==> config.mk <==
export PLATFORM = ihp-sg13g2
export DESIGN_NAME = seg_entry_ctrl
export DESIGN_NICKNAME = d
export VERILOG_FILES = /design/src/rtl/seg_pkg.sv /design/src/rtl/seg_encoder.sv /design/src/rtl/seg_entry_ctrl.sv
export SDC_FILE = /design/constraint.sdc
export NUM_CORES = 1
export LEC_CHECK = 0
export BUFFER_PORTS_ARGS = -buffer_cell sg13g2_buf_2
export CAP_MARGIN = 10
export CORE_ASPECT_RATIO = 1.1
export CORE_MARGIN = 20
export CORE_UTILIZATION = 40
export CTS_CLUSTER_DIAMETER = 80
export DETAILED_ROUTE_END_ITERATION = 10
export PLACE_DENSITY = 0.63
export SLEW_MARGIN = 20
export SYNTH_ARGS = -nofsm -noshare
export SYNTH_HDL_FRONTEND = slang
export SYNTH_SLANG_ARGS = --single-unit
==> constraint.sdc <==
create_clock -name clk -period 1.18 [get_ports clk]
set_input_delay 0.118 -clock clk [delete_from_list [all_inputs] [get_ports clk]]
set_output_delay 0.118 -clock clk [all_outputs]
set_load 0.02 [all_outputs]
==> src/rtl/seg_pkg.sv <==
// Shared definitions for the two-digit keypad entry block:
// segment pattern constants, key codes and the entry FSM state type.
package seg_pkg;

  localparam logic [7:0] SEG_0     = 8'h7E;
  localparam logic [7:0] SEG_1     = 8'h30;
  localparam logic [7:0] SEG_2     = 8'h6D;
  localparam logic [7:0] SEG_3     = 8'h79;
  localparam logic [7:0] SEG_4     = 8'h33;
  localparam logic [7:0] SEG_5     = 8'h5B;
  localparam logic [7:0] SEG_6     = 8'h5F;
  localparam logic [7:0] SEG_7     = 8'h72;
  localparam logic [7:0] SEG_8     = 8'h7F;
  localparam logic [7:0] SEG_9     = 8'h7B;
  localparam logic [7:0] SEG_BLANK = 8'h00;

  localparam logic [3:0] KEY_CLEAR = 4'd10;
  localparam logic [3:0] KEY_ENTER = 4'd11;
  localparam logic [3:0] KEY_BSP   = 4'd12;

  typedef enum logic [1:0] {
    EMPTY,
    ONE,
    TWO,
    DONE
  } state_t;

endpackage

==> src/rtl/seg_encoder.sv <==
// Digit to 7-segment pattern {1'b0, abcdefg}; non-digits give blank.
// Ports: digit (4b in), pattern (8b out).
module seg_encoder
  import seg_pkg::*;
(
  input  logic [3:0] digit,
  output logic [7:0] pattern
);

  always_comb begin
    pattern = SEG_BLANK;
    case (digit)
      4'd0: pattern = SEG_0;
      4'd1: pattern = SEG_1;
      4'd2: pattern = SEG_2;
      4'd3: pattern = SEG_3;
      4'd4: pattern = SEG_4;
      4'd5: pattern = SEG_5;
      4'd6: pattern = SEG_6;
      4'd7: pattern = SEG_7;
      4'd8: pattern = SEG_8;
      4'd9: pattern = SEG_9;
      default: pattern = SEG_BLANK;
    endcase
  end

endmodule

==> src/rtl/seg_entry_ctrl.sv <==
// Two-digit keypad entry sequencer with a time-multiplexed display.
// Ports: clk, reset, key_valid, key_code, value_ack in;
//   seg_0, seg_1, digit_cnt, entry_done, key_err, seg_out, digit_en out.
module seg_entry_ctrl
  import seg_pkg::*;
#(
  parameter int SCAN_DIV = 50000
) (
  input  logic       clk,
  input  logic       reset,
  input  logic       key_valid,
  input  logic [3:0] key_code,
  input  logic       value_ack,
  output logic [7:0] seg_0,
  output logic [7:0] seg_1,
  output logic [1:0] digit_cnt,
  output logic       entry_done,
  output logic       key_err,
  output logic [7:0] seg_out,
  output logic [1:0] digit_en
);

  localparam int CW =
    (SCAN_DIV > 2) ? $clog2(SCAN_DIV) : 1;
  localparam logic [CW-1:0] LAST = CW'(SCAN_DIV - 1);

  state_t        state, state_n;
  logic [7:0]    seg_0_n, seg_1_n;
  logic [1:0]    cnt_n;
  logic          err_n;
  logic          key_q;
  logic          key_ev;
  logic [7:0]    enc;
  logic [CW-1:0] scan_cnt;
  logic          wrap;
  logic          tens_n;

  seg_encoder u_enc (
    .digit   (key_code),
    .pattern (enc)
  );

  assign key_ev     = key_valid & ~key_q;
  assign entry_done = (state == DONE);

  always_ff @(posedge clk) begin
    if (reset) begin
      state     <= EMPTY;
      seg_0     <= SEG_BLANK;
      seg_1     <= SEG_BLANK;
      digit_cnt <= 2'd0;
      key_err   <= 1'b0;
      key_q     <= 1'b0;
    end else begin
      state     <= state_n;
      seg_0     <= seg_0_n;
      seg_1     <= seg_1_n;
      digit_cnt <= cnt_n;
      key_err   <= err_n;
      key_q     <= key_valid;
    end
  end

  always_comb begin
    state_n = state;
    seg_0_n = seg_0;
    seg_1_n = seg_1;
    cnt_n   = digit_cnt;
    err_n   = 1'b0;
    if (state == DONE) begin
      // ack beats any key arriving in the same cycle
      if (value_ack ||
          (key_ev && key_code == KEY_CLEAR)) begin
        state_n = EMPTY;
        seg_0_n = SEG_BLANK;
        seg_1_n = SEG_BLANK;
        cnt_n   = 2'd0;
      end
    end else if (key_ev) begin
      if (key_code == KEY_CLEAR) begin
        state_n = EMPTY;
        seg_0_n = SEG_BLANK;
        seg_1_n = SEG_BLANK;
        cnt_n   = 2'd0;
      end else if (key_code <= 4'd9) begin
        case (state)
          EMPTY: begin
            seg_1_n = enc;
            state_n = ONE;
            cnt_n   = 2'd1;
          end
          ONE: begin
            seg_0_n = seg_1;
            seg_1_n = enc;
            state_n = TWO;
            cnt_n   = 2'd2;
          end
          default: err_n = 1'b1;
        endcase
      end else if (key_code == KEY_BSP) begin
        case (state)
          TWO: begin
            seg_1_n = seg_0;
            seg_0_n = SEG_BLANK;
            state_n = ONE;
            cnt_n   = 2'd1;
          end
          ONE: begin
            seg_1_n = SEG_BLANK;
            state_n = EMPTY;
            cnt_n   = 2'd0;
          end
          default: err_n = 1'b1;
        endcase
      end else if (key_code == KEY_ENTER) begin
        if (state == EMPTY) err_n = 1'b1;
        else state_n = DONE;
      end
    end
  end

  // seg_out follows the next-cycle pattern so it
  // never lags seg_0/seg_1 or digit_en
  assign wrap   = (scan_cnt == LAST);
  assign tens_n = wrap ? ~digit_en[1] : digit_en[1];

  always_ff @(posedge clk) begin
    if (reset) begin
      scan_cnt <= '0;
      digit_en <= 2'b10;
      seg_out  <= SEG_BLANK;
    end else begin
      scan_cnt <= wrap ? '0 : scan_cnt + 1'b1;
      digit_en <= tens_n ? 2'b10 : 2'b01;
      seg_out  <= tens_n ? seg_0_n : seg_1_n;
    end
  end

endmodule

==> ihp-sg13g2_excerpts/config.mk <==
# Some lines of ihp-sg13g2/config.mk
# A value set with ?= is a default, which the design's own settings replace.
export DONT_USE_CELLS += \
sg13g2_lgcp_1 \
sg13g2_sighold \
sg13g2_slgcp_1 \
sg13g2_dfrbp_2
export MIN_ROUTING_LAYER    ?= Metal2
export MAX_ROUTING_LAYER    ?= Metal5
==> ihp-sg13g2_excerpts/tech.lef <==
# Some lines of ihp-sg13g2/lef/sg13g2_tech.lef
LAYER Metal2
  TYPE ROUTING ;
  DIRECTION VERTICAL ;
  PITCH 0.48 ;
  WIDTH 0.20 ;
END Metal2
LAYER Metal3
  TYPE ROUTING ;
  DIRECTION HORIZONTAL ;
  PITCH 0.42 ;
  WIDTH 0.20 ;
END Metal3
LAYER Metal4
  TYPE ROUTING ;
  DIRECTION VERTICAL ;
  PITCH 0.48 ;
  WIDTH 0.20 ;
END Metal4
LAYER Metal5
  TYPE ROUTING ;
  DIRECTION HORIZONTAL ;
  PITCH 0.42 ;
  WIDTH 0.20 ;
END Metal5
# Some lines of ihp-sg13g2/lef/sg13g2_stdcell.lef
SITE CoreSite
  CLASS CORE ;
  SIZE 0.48 BY 3.78 ;
END CoreSite
==> ihp-sg13g2_excerpts/setRC.tcl <==
# Some lines of ihp-sg13g2/setRC.tcl
# Resistance in kohm and capacitance in pF, per um of wire. Final timing uses extracted values instead.
set_layer_rc -layer Metal2 -resistance 2.53519E-03 -capacitance 1.69121E-04
set_layer_rc -layer Metal3 -resistance 1.54329E-03 -capacitance 1.82832E-04
set_layer_rc -layer Metal4 -resistance 6.31424E-04 -capacitance 1.66454E-04
set_layer_rc -layer Metal5 -resistance 6.84051E-04 -capacitance 8.57431E-05
set_wire_rc -signal -resistance 2.07259E-03 -capacitance 1.73072E-04
set_wire_rc -clock -resistance 2.48603E-03 -capacitance 1.44812E-04
==> ihp-sg13g2_excerpts/cells.lib <==
/* Excerpt of the cell library that the flow read, with its values unchanged. It holds, for a
   selection of cell families, the type with the most instances after synthesis (run 1). Some cells
   of the worst setup path after layout (run 1) are included. Some of that path's arcs have their
   delay table, in full. Where several tables fit an arc's edges, the slowest sets its delay; tables
   that set no delay on this path are left out. Everything else is left out. */
/* ihp-sg13g2/lib/sg13g2_stdcell_typ_1p20V_25C.lib */
library (sg13g2_stdcell_typ_1p20V_25C) {
  delay_model : table_lookup;
  capacitive_load_unit (1,pf);
  leakage_power_unit : "1pW";
  time_unit : "1ns";
  voltage_unit : "1V";
  nom_temperature : 25;
  nom_voltage : 1.2;
  operating_conditions (sg13g2_stdcell_typ_1p20V_25C) {
    process : 1;
    temperature : 25;
    voltage : 1.2;
  }
  lu_table_template (TIMING_DELAY_7x7ds1) {
    variable_1 : input_net_transition;
    variable_2 : total_output_net_capacitance;
  }
  cell (sg13g2_a21oi_1) {
    area : 9.072;
    cell_leakage_power : 114.477;
    pin (Y) {
      direction : "output";
      function : "!((A1*A2)+B1)";
    }
    pin (A1) {
      direction : "input";
      capacitance : 0.00301392;
    }
    pin (A2) {
      direction : "input";
      capacitance : 0.00304949;
    }
    pin (B1) {
      direction : "input";
      capacitance : 0.00287829;
    }
  }
  cell (sg13g2_dfrbpq_1) {
    area : 48.9888;
    cell_leakage_power : 510.516;
    pin (Q) {
      direction : "output";
      function : "IQ";
    }
    pin (CLK) {
      direction : "input";
      capacitance : 0.00276968;
    }
    pin (D) {
      direction : "input";
      capacitance : 0.00141962;
    }
    pin (RESET_B) {
      direction : "input";
      capacitance : 0.00508666;
    }
    ff (IQ,IQN) {
      clear : "RESET_B'";
      clocked_on : "CLK";
      next_state : "D";
    }
  }
  cell (sg13g2_nor2_1) {
    area : 7.2576;
    cell_leakage_power : 82.9235;
    pin (Y) {
      direction : "output";
      function : "!(A+B)";
    }
    pin (A) {
      direction : "input";
      capacitance : 0.00304068;
    }
    pin (B) {
      direction : "input";
      capacitance : 0.00291906;
    }
  }
  cell (sg13g2_nor3_2) {
    area : 16.3296;
    pin (Y) {
      direction : "output";
      function : "!(A+B+C)";
      timing () {
        related_pin : "A";
        timing_sense : negative_unate;
        timing_type : combinational;
        cell_rise (TIMING_DELAY_7x7ds1) {
          index_1 ("0.0186, 0.0966, 0.174, 0.3294, 0.6408, 1.263, 2.5074");
          index_2 ("0.001, 0.0468, 0.078, 0.1296, 0.216, 0.36, 0.6");
          values ( \
            "0.0698204, 0.274513, 0.411829, 0.638429, 1.01783, 1.65016, 2.70379", \
            "0.0948904, 0.301871, 0.439684, 0.66699, 1.04692, 1.67923, 2.73304", \
            "0.109775, 0.323608, 0.461461, 0.688967, 1.06903, 1.70201, 2.75691", \
            "0.128533, 0.362803, 0.502901, 0.731004, 1.11134, 1.74478, 2.79978", \
            "0.149125, 0.428172, 0.57874, 0.814054, 1.19694, 1.83053, 2.88534", \
            "0.168562, 0.527175, 0.698296, 0.957682, 1.35908, 2.00138, 3.05584", \
            "0.199321, 0.666973, 0.881741, 1.18385, 1.63132, 2.31513, 3.39595" \
          );
        }
      }
    }
    pin (A) {
      direction : "input";
      capacitance : 0.00575969;
    }
    pin (B) {
      direction : "input";
      capacitance : 0.0057518;
    }
    pin (C) {
      direction : "input";
      capacitance : 0.00557185;
    }
  }
  cell (sg13g2_o21ai_1) {
    area : 9.072;
    cell_leakage_power : 126.64;
    pin (Y) {
      direction : "output";
      function : "!((A1+A2)*B1)";
    }
    pin (A1) {
      direction : "input";
      capacitance : 0.00337155;
    }
    pin (A2) {
      direction : "input";
      capacitance : 0.0033406;
    }
    pin (B1) {
      direction : "input";
      capacitance : 0.00320963;
    }
  }
  cell (sg13g2_or4_1) {
    area : 14.5152;
    pin (X) {
      direction : "output";
      function : "(A+B+C+D)";
      timing () {
        related_pin : "D";
        timing_sense : positive_unate;
        timing_type : combinational;
        cell_fall (TIMING_DELAY_7x7ds1) {
          index_1 ("0.0186, 0.0966, 0.174, 0.3294, 0.6408, 1.263, 2.5074");
          index_2 ("0.001, 0.0234, 0.039, 0.0648, 0.108, 0.18, 0.3");
          values ( \
            "0.140717, 0.227439, 0.269335, 0.331066, 0.429531, 0.590212, 0.856676", \
            "0.166576, 0.253652, 0.295168, 0.357419, 0.455544, 0.61642, 0.883114", \
            "0.190548, 0.278023, 0.319844, 0.382225, 0.48088, 0.641735, 0.908405", \
            "0.228767, 0.317814, 0.359922, 0.422907, 0.522306, 0.683671, 0.950641", \
            "0.28448, 0.377771, 0.420189, 0.482628, 0.582711, 0.744735, 1.0125", \
            "0.356484, 0.462667, 0.506908, 0.571073, 0.669032, 0.830473, 1.09893", \
            "0.458188, 0.582065, 0.629707, 0.696459, 0.79715, 0.960207, 1.22607" \
          );
        }
      }
    }
    pin (A) {
      direction : "input";
      capacitance : 0.00258785;
    }
    pin (B) {
      direction : "input";
      capacitance : 0.00249715;
    }
    pin (C) {
      direction : "input";
      capacitance : 0.00246439;
    }
    pin (D) {
      direction : "input";
      capacitance : 0.00238229;
    }
  }
  cell (sg13g2_xor2_1) {
    area : 14.5152;
    pin (X) {
      direction : "output";
      function : "(A^B)";
      timing () {
        related_pin : "B";
        timing_sense : positive_unate;
        timing_type : combinational;
        when : "!A";
        cell_rise (TIMING_DELAY_7x7ds1) {
          index_1 ("0.0186, 0.0966, 0.174, 0.3294, 0.6408, 1.263, 2.5074");
          index_2 ("0.001, 0.0234, 0.039, 0.0648, 0.108, 0.18, 0.3");
          values ( \
            "0.0748588, 0.203347, 0.292217, 0.440351, 0.688996, 1.10486, 1.79748", \
            "0.106176, 0.236836, 0.326459, 0.474968, 0.723575, 1.1395, 1.83238", \
            "0.127468, 0.258204, 0.347816, 0.496313, 0.745252, 1.16054, 1.85355", \
            "0.158904, 0.289961, 0.379787, 0.528071, 0.776976, 1.1926, 1.8856", \
            "0.203132, 0.33678, 0.426962, 0.574869, 0.823816, 1.23898, 1.93141", \
            "0.26273, 0.40308, 0.493507, 0.641577, 0.890709, 1.30495, 1.99694", \
            "0.338786, 0.497061, 0.586137, 0.734581, 0.983348, 1.39776, 2.08997" \
          );
        }
      }
    }
    pin (A) {
      direction : "input";
      capacitance : 0.00574527;
    }
    pin (B) {
      direction : "input";
      capacitance : 0.00513561;
    }
  }
}
# [Cells and area after synthesis (run 1), for the excerpt's cell types]
[synth_cell_usage] cell="dfrbpq_1" count=48 total_area_um2=2351.5
[synth_cell_usage] cell="nor2_1" count=40 total_area_um2=290.3
[synth_cell_usage] cell="a21oi_1" count=23 total_area_um2=208.7
[synth_cell_usage] cell="o21ai_1" count=13 total_area_um2=117.9
[synth_cell_usage] cell="xor2_1" count=11 total_area_um2=159.7
[synth_cell_usage] cell="nor3_2" count=2 total_area_um2=32.7
[synth_cell_usage] cell="or4_1" count=2 total_area_um2=29.0
[synth_cell_usage] cell="types not in the excerpt (22)" count=127 total_area_um2=1231.5
[synth_cell_usage] cell="total" count=266 total_area_um2=4421.2

# [Slew, load and delay along the final worst setup path (run 1)]
# With extracted wires. A load is pins plus wire; the timer also models wire resistance, so a delay can differ from the table's value at that load.
[layout_path_start] path_kind="register to register" launch_clk_at_ns=0.2385
[layout_path_arcs] cell="dfrbpq_2" arc="CLK->Q" edge_in_out="rise->fall" input_wire_delay_ns=0.0000 in_slew_ns=0.0542 load_pF=0.0060 arc_delay_ns=0.1908 t_out_ns=0.4294
[layout_path_arcs] cell="or4_1" arc="A->X" edge_in_out="fall->fall" input_wire_delay_ns=0.0000 in_slew_ns=0.0240 load_pF=0.0032 arc_delay_ns=0.1965 t_out_ns=0.6259
[layout_path_arcs] cell="or4_1" arc="D->X" edge_in_out="fall->fall" input_wire_delay_ns=0.0000 in_slew_ns=0.0420 load_pF=0.0064 arc_delay_ns=0.1692 t_out_ns=0.7951
[layout_path_arcs] cell="nor3_2" arc="A->Y" edge_in_out="fall->rise" input_wire_delay_ns=0.0000 in_slew_ns=0.0510 load_pF=0.0148 arc_delay_ns=0.1422 t_out_ns=0.9374
[layout_path_arcs] cell="xor2_1" arc="B->X" edge_in_out="rise->rise" input_wire_delay_ns=0.0001 in_slew_ns=0.1323 load_pF=0.0101 arc_delay_ns=0.1689 t_out_ns=1.1065
[layout_path_arcs] cell="buf_2" arc="A->X" edge_in_out="rise->rise" input_wire_delay_ns=0.0001 in_slew_ns=0.1103 load_pF=0.0272 arc_delay_ns=0.1385 t_out_ns=1.2450
[layout_path_arcs] cell="a21o_1" arc="A1->X" edge_in_out="rise->rise" input_wire_delay_ns=0.0006 in_slew_ns=0.0668 load_pF=0.0076 arc_delay_ns=0.1238 t_out_ns=1.3694
[layout_path_arcs] cell="a21oi_2" arc="B1->Y" edge_in_out="rise->fall" input_wire_delay_ns=0.0001 in_slew_ns=0.0462 load_pF=0.0049 arc_delay_ns=0.0323 t_out_ns=1.4018
[layout_path_end] t_arrival_ns=1.4018 required_time_ns=1.3008 setup_slack_ns=-0.1010

==> results_dict.tcl, run 1 <==
set metrics [dict create \
    status "finished with violations" \
    violations "negative setup slack" \
    switching_share_pct 17.3 \
    power_switching_mw 0.562 \
    crit_required_ns 1.30 \
    leakage_nw 315 \
    cp_common_cell "or4_1" \
    place_congestion 0.489 \
    finalPower_mw 3.25 \
    cp-end-kind "flip-flop" \
    clockRootBuffer "buf_4" \
    rsz0062_at_grt "true" \
    dieArea_sq_mm 0.0211 \
    finalCritPeriodShare_pct 109 \
    fmax_mhz 781 \
    ant_nets 0 \
    drt_wl_total_mm 9.17 \
    drv_fanout 0 \
    utilization_pct 55.5 \
    portBuffers 37 \
    tightest_slew_ns 0.202 \
    start_kind "flip-flop" \
    num_vias 2255 \
    maxSlewViolCount 0 \
    path_clk_slew_ns 0.05 \
    drive_gt1_share_pct 21.1 \
    area_growth_pct 32.7 \
    min_period_ns 1.28 \
    initial_core_util_pct 41.8 \
    cts-buffers-inserted 9 \
    grt_max_degree 9 \
    grt.total_usage_pct 6.13 \
    power_frac_seq_pct 69.3 \
    dpl.hpwl_mm 7.02 \
    ys_ff_latch 48 \
    n_fill_cell 626 \
    clk_latency_ns 0.24 \
    cts.path.max_buffers 2 \
    crit_fanout 5 \
    wl_metal2_mm 5.19 \
    cap_violations 0 \
    viasPerCell 5.28 \
    ios 38 \
    grt_pass1_wl_mm 14.2 \
    drcViolationCount 0 \
    metal4WireLength_microns 254 \
    rows 28 \
    placed_area_sq_mm 0.00553 \
    r2r_slack_ns -0.10 \
    h-tree-depth 3 \
    wl_metal3_mm 3.72 \
    nWellTaps 0 \
    crit_slowest_cell "or4_1" \
    hold_violations 0 \
    tns_ns -0.788 \
    fin_cells 427 \
    slowest_delay_ns 0.20 \
    arrival_ns 1.40 \
    die_x_microns 140 \
    clkSinkCount 48 \
    grt.overflow.total 0 \
    synth_area_sq_mm 0.00442 \
    antenna_found_initial 0 \
    peakVddDrop_v 0.00593 \
    syn_inst 266 \
    fin_nets 430 \
    yosysWarnings 1 \
    syn_avg_cell_area_sq_um 16.6 \
    power_frac_clock_pct 22.5 \
    antennaDiodeCount 0 \
    crit_chain "or4_1, or4_1, nor3_2, xor2_1, buf_2, a21o_1, a21oi_2" \
    dieHeight_microns 150 \
    cts_tree "built" \
    criticalPathCategory "flip-flop to flip-flop" \
    postLayoutCellArea_sq_mm 0.00587 \
    drt_pass1_iterations 4 \
    synth-main-ff-cell "dfrbpq_1" \
    ys_seq_area_share_pct 53.2 \
    clock_skew_ns 0.00791 \
    grt_pass1_vias 2201 \
    layout_setup_ws_ns -0.101 \
    min_path_type "primary input to flip-flop" \
    dp.cells 400 \
    ys_types 29 \
    power_density_mw_per_mm2 555 \
    first_iter_violations 153 \
    p_int_mw 2.69 \
    setup_violations 11 \
    coreArea_sq_mm 0.0106 \
    pwr-share-comb_pct 8.3 \
    slew_headroom_pct 91.9 \
    wl_per_cell_microns 21.5 \
]
## critical path: cells and delay by family, from the launching register on
family,cells,cell delay [ns]
and+or+nand+nor,3,0.51
DFF,1,0.19
xor gates and xnor gates,1,0.17
AOI/OAI and AO/OA,2,0.15
buffers and inverters,1,0.14
## sequential cells by signal, summed over array words and instances, names as in the netlist
signal	cells
digit_cnt	2
digit_en	2
key_err	1
key_q	1
scan_cnt	16
seg_0	8
seg_1	8
seg_out	8
state	2
## kinds of logic (layout without fill, tap and decap cells)
logic type | count (synthesis) | count (layout) | share of synthesized area, %
buffers and inverters | 25 | 139 | 3.78
AO/OA/AOI/OAI | 62 | 62 | 14.5
flip-flops | 48 | 48 | 53.2
other | 1 | 48 | 0.164
AND/OR/NAND/NOR | 113 | 113 | 22.8
XOR/XNOR | 17 | 17 | 5.58
## path summary, 6_finish.rpt
kind	end	cells past startpoint	start
setup / recovery	seg_out[4]	7	scan_cnt[7]
hold reg to reg	digit_cnt[0]	2	digit_cnt[0]
hold / removal	key_q	3	key_valid
setup reg to reg	seg_out[4]	7	scan_cnt[7]
## cell usage in the layout, fill, tap and decap left out, drive strengths merged
| cell | n |
|---|---|
| a21o | 11 |
| a21oi | 23 |
| a221oi | 3 |
| a22oi | 12 |
| and2 | 3 |
| and3 | 1 |
| and4 | 2 |
| buf | 129 |
| dfrbpq | 48 |
| inv | 10 |
| nand2 | 13 |
| nand2b | 9 |
| nand3 | 12 |
| nand3b | 3 |
| nand4 | 7 |
| nor2 | 41 |
| nor2b | 9 |
| nor3 | 7 |
| nor4 | 1 |
| o21ai | 13 |
| or2 | 3 |
| or4 | 2 |
| tiehi | 48 |
| xnor2 | 6 |
| xor2 | 11 |
## layout make-up
cell class              instances  area, sq um  area share [%]
inverters                      10         56.2           0.959
tie cells                      48          348            5.94
multi-input cells             192         1940            33.0
repair buffers                113          978            16.7
flip-flops and latches         48         2370            40.4
clock buffers                  16          181            3.09
## per-layer routing
layer	share of wire (%)	track usage [%]
Metal5	0	0
Metal4	2.8	0
Metal3	41	9.01
Metal2	57	16.5
## power by group through the flow
stage,clock network (mW),logic (mW),registers [mW]
2_1_floorplan,0,0.139,2.29
3_3_place_gp,0,0.250,2.28
3_5_place_dp,0,0.252,2.28
4_1_cts,0.750,0.254,2.25
5_1_grt,0.814,0.297,2.25
6_report,0.731,0.269,2.25
## metrics by stage
| step | hold WS (ns) | setup WS, ns |
|---|---|---|
| after floorplan | 0.208 | -0.0442 |
| after global placement | 0.292 | -0.0451 |
| after detailed placement | 0.296 | -0.0632 |
| after CTS | 0.0882 | -0.0767 |
| after global routing | 0.0965 | -0.148 |
| final | 0.102 | -0.101 |
## what timing repair did
item,4_1_cts,5_1_grt
setup buffers,0,11
setup endpoints to repair,12,31
hold buffers,0,0
gates resized for setup,5,20
pin swaps,1,11
## cell usage after synthesis, types with 5 or more instances
cell	n	area share (%)
a21o_1	11	3.2
a21oi_1	23	4.7
a22oi_1	12	2.9
buf_1	13	2.1
dfrbpq_1	48	53
inv_1	10	1.2
nand2_1	13	2.1
nand2b_1	9	1.8
nand3_1	12	2.5
nand4_1	7	1.7
nor2_1	40	6.6
nor2b_1	9	1.8
nor3_1	5	1.0
o21ai_1	13	2.7
xnor2_1	6	2.0
xor2_1	11	3.6
(Power assumes the default switching activity.)
==> run 2, diff against run 1 <==
ABC_AREA = 1   (was default)
==> run 2 against run 1 <==
- the flow still finishes with violations (negative setup slack)
- hold slack got worse by 0.074 ns
- worst setup slack gained 0.014 ns
- clock power down 2%
- sequential cell count did not move
- wire length decreased by 8.0%
- non-clock buffer count grew 14
- total power grew 0.41%
- sequential power about the same
- area after synthesis decreased by 6.3%
- global-route usage down 0.23 points
- critical endpoint is now scan_cnt[13]
- highest routed layer unchanged
==> results_dict.tcl, run 2 <==
set metrics [dict create \
    status "finished with violations" \
    violations "negative setup slack" \
    dieHeight_microns 147 \
    synth_area_sq_mm 0.00414 \
    power_frac_seq_pct 69.2 \
    maxSlewViolCount 0 \
    yosysWarnings 1 \
    synth_top_area_share_pct 56.8 \
    rows 27 \
    placed_area_sq_mm 0.00542 \
    ant_nets 0 \
    tns_ns -0.464 \
    ys_types 26 \
    clkSinkCount 48 \
    layout_setup_ws_ns -0.0873 \
    syn_avg_cell_area_sq_um 15.8 \
    clockRootBuffer "buf_4" \
    wl_per_cell_microns 18.8 \
    switching_share_pct 17.3 \
    grt_pass1_wl_mm 13.4 \
    pwr-share-comb_pct 8.7 \
    synth_most_common_cell "nor2_1" \
    place_congestion 0.523 \
    synthTopCellsByCount "nor2_1, dfrbpq_1, inv_1" \
    min_path_type "primary input to flip-flop" \
    ys_seq_area_share_pct 56.8 \
    dieArea_sq_mm 0.0201 \
    area_growth_pct 40.1 \
    criticalPathCategory "flip-flop to flip-flop" \
    num_vias 2167 \
    postLayoutCellArea_sq_mm 0.00580 \
    slew_headroom_pct 92.9 \
    largest_reg_flops 16 \
    first_iter_violations 74 \
    ys_ff_latch 48 \
    path_clk_slew_ns 0.05 \
    drt_pass1_iterations 4 \
    drt_wl_total_mm 8.44 \
    nWellTaps 0 \
    dpl.hpwl_mm 6.41 \
    largest-register "scan_cnt" \
    peakVddDrop_v 0.00424 \
    cp-end-kind "flip-flop" \
    initial_core_util_pct 42.1 \
    rsz0062_at_grt "true" \
    leakage_nw 275 \
    coreArea_sq_mm 0.00985 \
    hold_violations 0 \
    cts_tree "built" \
    arrival_ns 1.39 \
    cts.path.max_buffers 2 \
    fmax_mhz 789 \
    antenna_found_initial 0 \
    drv_fanout 0 \
    h-tree-depth 3 \
    fin_hold_ws_ns 0.0281 \
    min_period_ns 1.27 \
    clock_skew_ns 0.00958 \
    cap_violations 0 \
    power_switching_mw 0.564 \
    fin_nets 451 \
    power_frac_clock_pct 22.0 \
    start_kind "flip-flop" \
    grt_pass1_vias 2256 \
    cts-buffers-inserted 9 \
    p_int_mw 2.70 \
    synth.area.top_cells "dfrbpq_1, nor2_1, inv_1" \
    crit_fanout 3 \
    grt.overflow.total 0 \
    crit_required_ns 1.30 \
    final_common_cell "buf_1" \
    synth-main-ff-cell "dfrbpq_1" \
    drive_gt1_share_pct 20.5 \
    finalPower_mw 3.27 \
    antennaDiodeCount 0 \
    die_x_microns 137 \
    power_density_mw_per_mm2 563 \
    grt.total_usage_pct 5.89 \
    grt_max_degree 9 \
    syn_inst 262 \
    setup_violations 14 \
    yosysTopAreaCell "dfrbpq_1" \
    drcViolationCount 0 \
    portBuffers 37 \
    utilization_pct 58.9 \
    finalCritPeriodShare_pct 107 \
    clk_latency_ns 0.24 \
    layout_common_cells "buf_1, tiehi, dfrbpq_1" \
    ios 38 \
    viasPerCell 4.84 \
    tightest_slew_ns 0.177 \
]
## run 2: cell types whose count changed after synthesis, moves of 11 or more
cell,change
inv_1,+25
a21oi_1,-16
nor2_1,+13
nor3_1,+12
xor2_1,-11
## run 2: worst max-delay path: stages (launching register included)
cell and delay [ns]:
dfrbpq_2 0.22, inv_8 0.03, nor3_2 0.10, nand4_1 0.17
nor3_2 0.11, nand4_1 0.15, nor3_2 0.14, buf_2 0.12
buf_1 0.08, nor3_2 0.04
## run 2: through the flow
stage | instances | setup WS [ns]
after detailed placement | 420 | -0.169
after floorplan | 309 | -0.113
after CTS | 442 | -0.0778
final | 448 | -0.0873
after global placement | 420 | -0.106
after global routing | 448 | -0.186
## run 2: logic make-up (layout without fill, tap and decap cells)
logic type / after synthesis / count (layout) / synth area share, %
simple gates: 124 / 124 / 25.1
flops: 48 / 48 / 56.8
compound gates: 44 / 44 / 10.5
buf+inv: 41 / 180 / 5.96
xor+xnor: 4 / 4 / 1.40
other cells: 1 / 48 / 0.175
## run 2: final cells by class
| class | count | area (sq um) |
|---|---|---|
| timing repair buffer | 127 | 1070 |
| clock buffer | 16 | 181 |
| sequential | 48 | 2360 |
| fill | 566 | 4040 |
| inverter | 37 | 225 |
| multi-input combinational | 172 | 1620 |
| tie | 48 | 348 |
## run 2: worst paths after layout
kind                 from  cells after the start  slack (ns)      endpoint
max           scan_cnt[2]                      9       -0.09  scan_cnt[13]
min             key_valid                      3        0.03         key_q
max reg2reg   scan_cnt[2]                      9       -0.09  scan_cnt[13]
min reg2reg  digit_cnt[0]                      2        0.30  digit_cnt[0]
## run 2: repair_timing
action                                  4_1_cts  5_1_grt
pin swaps                                     9        8
hold buffers                                  0        0
resized for setup                            13       16
setup buffers                                 9        9
endpoints found under the setup margin       14       43
## run 2: power by group through the flow
stage	clock, mW	combinational [mW]	sequential, mW
after global routing	0.815	0.318	2.26
after detailed placement	0	0.267	2.29
after floorplan	0	0.133	2.30
after global placement	0	0.266	2.29
after CTS	0.749	0.272	2.26
final	0.720	0.285	2.26
## run 2: metal layers
metal	global-route usage [%]	wire length (microns)	part of all wire [%]
Metal2	15.9	4910	58
Metal3	8.68	3400	40
Metal4	0	131	1.6
Metal5	0	0	0
==> run 3, diff against run 2 <==
SYNTH_HIERARCHICAL = 1   (was default)
==> run 3 against run 2 <==
- the run still ends with negative setup slack unresolved
- first-iteration DRC count is 61% higher
- area after synthesis increased by 5.5%
- fmax up 0.81%
- wire length increased by 0.32%
- combinational power hardly changed
- worst setup slack improved by 0.010 ns
- cell area grew 1.1%
- register-to-register slack barely moved
- sequential share of layout area shrank 0.43 points
- clock skew shrank 0.0015 ns
- sequential cell count is the same
==> results_dict.tcl, run 3 <==
set metrics [dict create \
    area_growth_pct 34.2 \
    finalPower_mw 3.25 \
    synth-main-ff-cell "dfrbpq_1" \
    nWellTaps 0 \
    yosysWarnings 4 \
    ys_ff_latch 48 \
    first_iter_violations 119 \
    cap_violations 0 \
    layout_setup_ws_ns -0.0771 \
    synth.area.top_cells "dfrbpq_1, nand2_1, o21ai_1" \
    grt.total_usage_pct 5.90 \
    start_kind "flip-flop" \
    syn_inst 297 \
    wl_per_cell_microns 18.7 \
    coreArea_sq_mm 0.0105 \
    crit_fanout 4 \
    num_vias 2209 \
    tightest_slew_ns 0.201 \
    wl_metal2_mm 4.77 \
    final_common_cell "buf_1" \
    rows 28 \
    top_layer "Metal4" \
    wl_metal3_mm 3.53 \
    largest_reg_flops 16 \
    drive_gt1_share_pct 23.4 \
    grt.overflow.total 0 \
    ys_seq_area_share_pct 53.8 \
    antennaDiodeCount 0 \
    setup_violations 14 \
    ant_nets 0 \
    grt_pass1_wl_mm 13.8 \
    status "finished with violations" \
    synth_comb_area_leader "simple AND/OR/NAND/NOR gates" \
    layout_common_cells "buf_1, tiehi, inv_1" \
    rsz0062_at_grt "true" \
    cts_tree "built" \
    synth_top_area_share_pct 53.8 \
    dieArea_sq_mm 0.0209 \
    clk_latency_ns 0.24 \
    synthSimpleGateAreaFrac_pct 26.4 \
    criticalPathCategory "flip-flop to flip-flop" \
    clock_skew_ns 0.00807 \
    h-tree-depth 3 \
    finalCritPeriodShare_pct 107 \
    ys_types 24 \
    violations "negative setup slack" \
    leakage_nw 309 \
    viasPerCell 4.88 \
    place_congestion 0.499 \
    cts.path.max_buffers 2 \
    crit_required_ns 1.29 \
    min_period_ns 1.26 \
    drcViolationCount 0 \
    cp-end-kind "flip-flop" \
    fin_hold_ws_ns 0.0522 \
    tns_ns -0.655 \
    synthXorXnorAreaFrac_pct 0.665 \
    fin_nets 456 \
    drt_wl_total_mm 8.47 \
    min_path_type "primary input to flip-flop" \
    dieHeight_microns 150 \
    slew_headroom_pct 92.0 \
    synth-compound-area-share_pct 11.2 \
    synth_most_common_cell "inv_1" \
    n_fill_cell 642 \
    die_x_microns 140 \
    grt_max_degree 9 \
    power_density_mw_per_mm2 554 \
    cts-buffers-inserted 9 \
    drt_pass1_iterations 4 \
    ios 38 \
    initial_core_util_pct 41.5 \
    grt_pass1_vias 2295 \
    syn_avg_cell_area_sq_um 14.7 \
    dpl.hpwl_mm 6.53 \
    drv_fanout 0 \
    path_clk_slew_ns 0.05 \
    clockRootBuffer "buf_4" \
    clkSinkCount 48 \
    metal4WireLength_microns 168 \
    synth_area_sq_mm 0.00437 \
    peakVddDrop_v 0.0100 \
    yosysTopAreaCell "dfrbpq_1" \
    synth_mux_area_share_pct 0 \
    hold_violations 0 \
    arrival_ns 1.37 \
    maxSlewViolCount 0 \
    dp_worst_setup_slack_ns -0.0954 \
    fmax_mhz 796 \
    antenna_found_initial 0 \
    utilization_pct 55.8 \
    largest-register "scan_cnt" \
    portBuffers 37 \
    synthTopCellsByCount "inv_1, dfrbpq_1, nand2_1" \
]
## run 3: final timing paths
kind | from | endpoint | slack [ns] | cells past startpoint
setup / recovery | scan_cnt[1] | scan_cnt[13] | -0.08 | 10
hold / removal | key_valid | key_q | 0.05 | 3
setup reg to reg | scan_cnt[1] | scan_cnt[13] | -0.08 | 10
hold reg to reg | digit_cnt[0] | digit_cnt[0] | 0.29 | 2
## run 3: critical path, cell delays in order, from the launching register on
cell and delay [ns]:
dfrbpq_2 0.19, nand2_2 0.06, nor3_2 0.12, nand4_1 0.17, nor3_2 0.11, nand3_1 0.13
buf_1 0.12, buf_8 0.08, nor2_2 0.06, nor2_1 0.04, nor3_1 0.06
## run 3: report_power, final
group / switching [mW] / total (mW) / internal [mW]
clock network: 0.365 / 0.713 / 0.347
logic: 0.176 / 0.282 / 0.107
registers: 0.0185 / 2.26 / 2.24
total: 0.560 / 3.25 / 2.69
## run 3: logic make-up after synthesis
group / Yosys count
XOR/XNOR: 2
AND/OR/NAND/NOR: 136
buffers and inverters: 58
AO/OA/AOI/OAI: 51
flip-flops: 48
other: 2
## run 3: layout make-up
cell class	instances	area, sq um	area share, %
sequential	48	2360	40.3
multi-input combinational	189	1760	30.0
timing repair buffer	99	900	15.3
tie	49	356	6.06
inverter	52	305	5.20
clock buffer	16	181	3.09
## run 3: metrics by stage
stage / instance area (sq um) / cells
finish: 5860 / 453
detailed placement: 5450 / 428
global route: 5860 / 453
global placement: 5450 / 428
CTS: 5690 / 446
floorplan: 4710 / 344
## run 3: routing by layer
metal   vias to the layer above  GRT usage [%]
Metal1                     1241              -
Metal2                      938           15.6
Metal3                       30           8.93
Metal4                        0              0
Metal5                        -              0
## run 3: repair_timing
action / 4_1_cts / 5_1_grt
setup buffers: 2 / 8
hold buffers: 0 / 0
gates resized for setup: 11 / 29
endpoints found under the setup margin: 12 / 41
pin swaps: 3 / 10
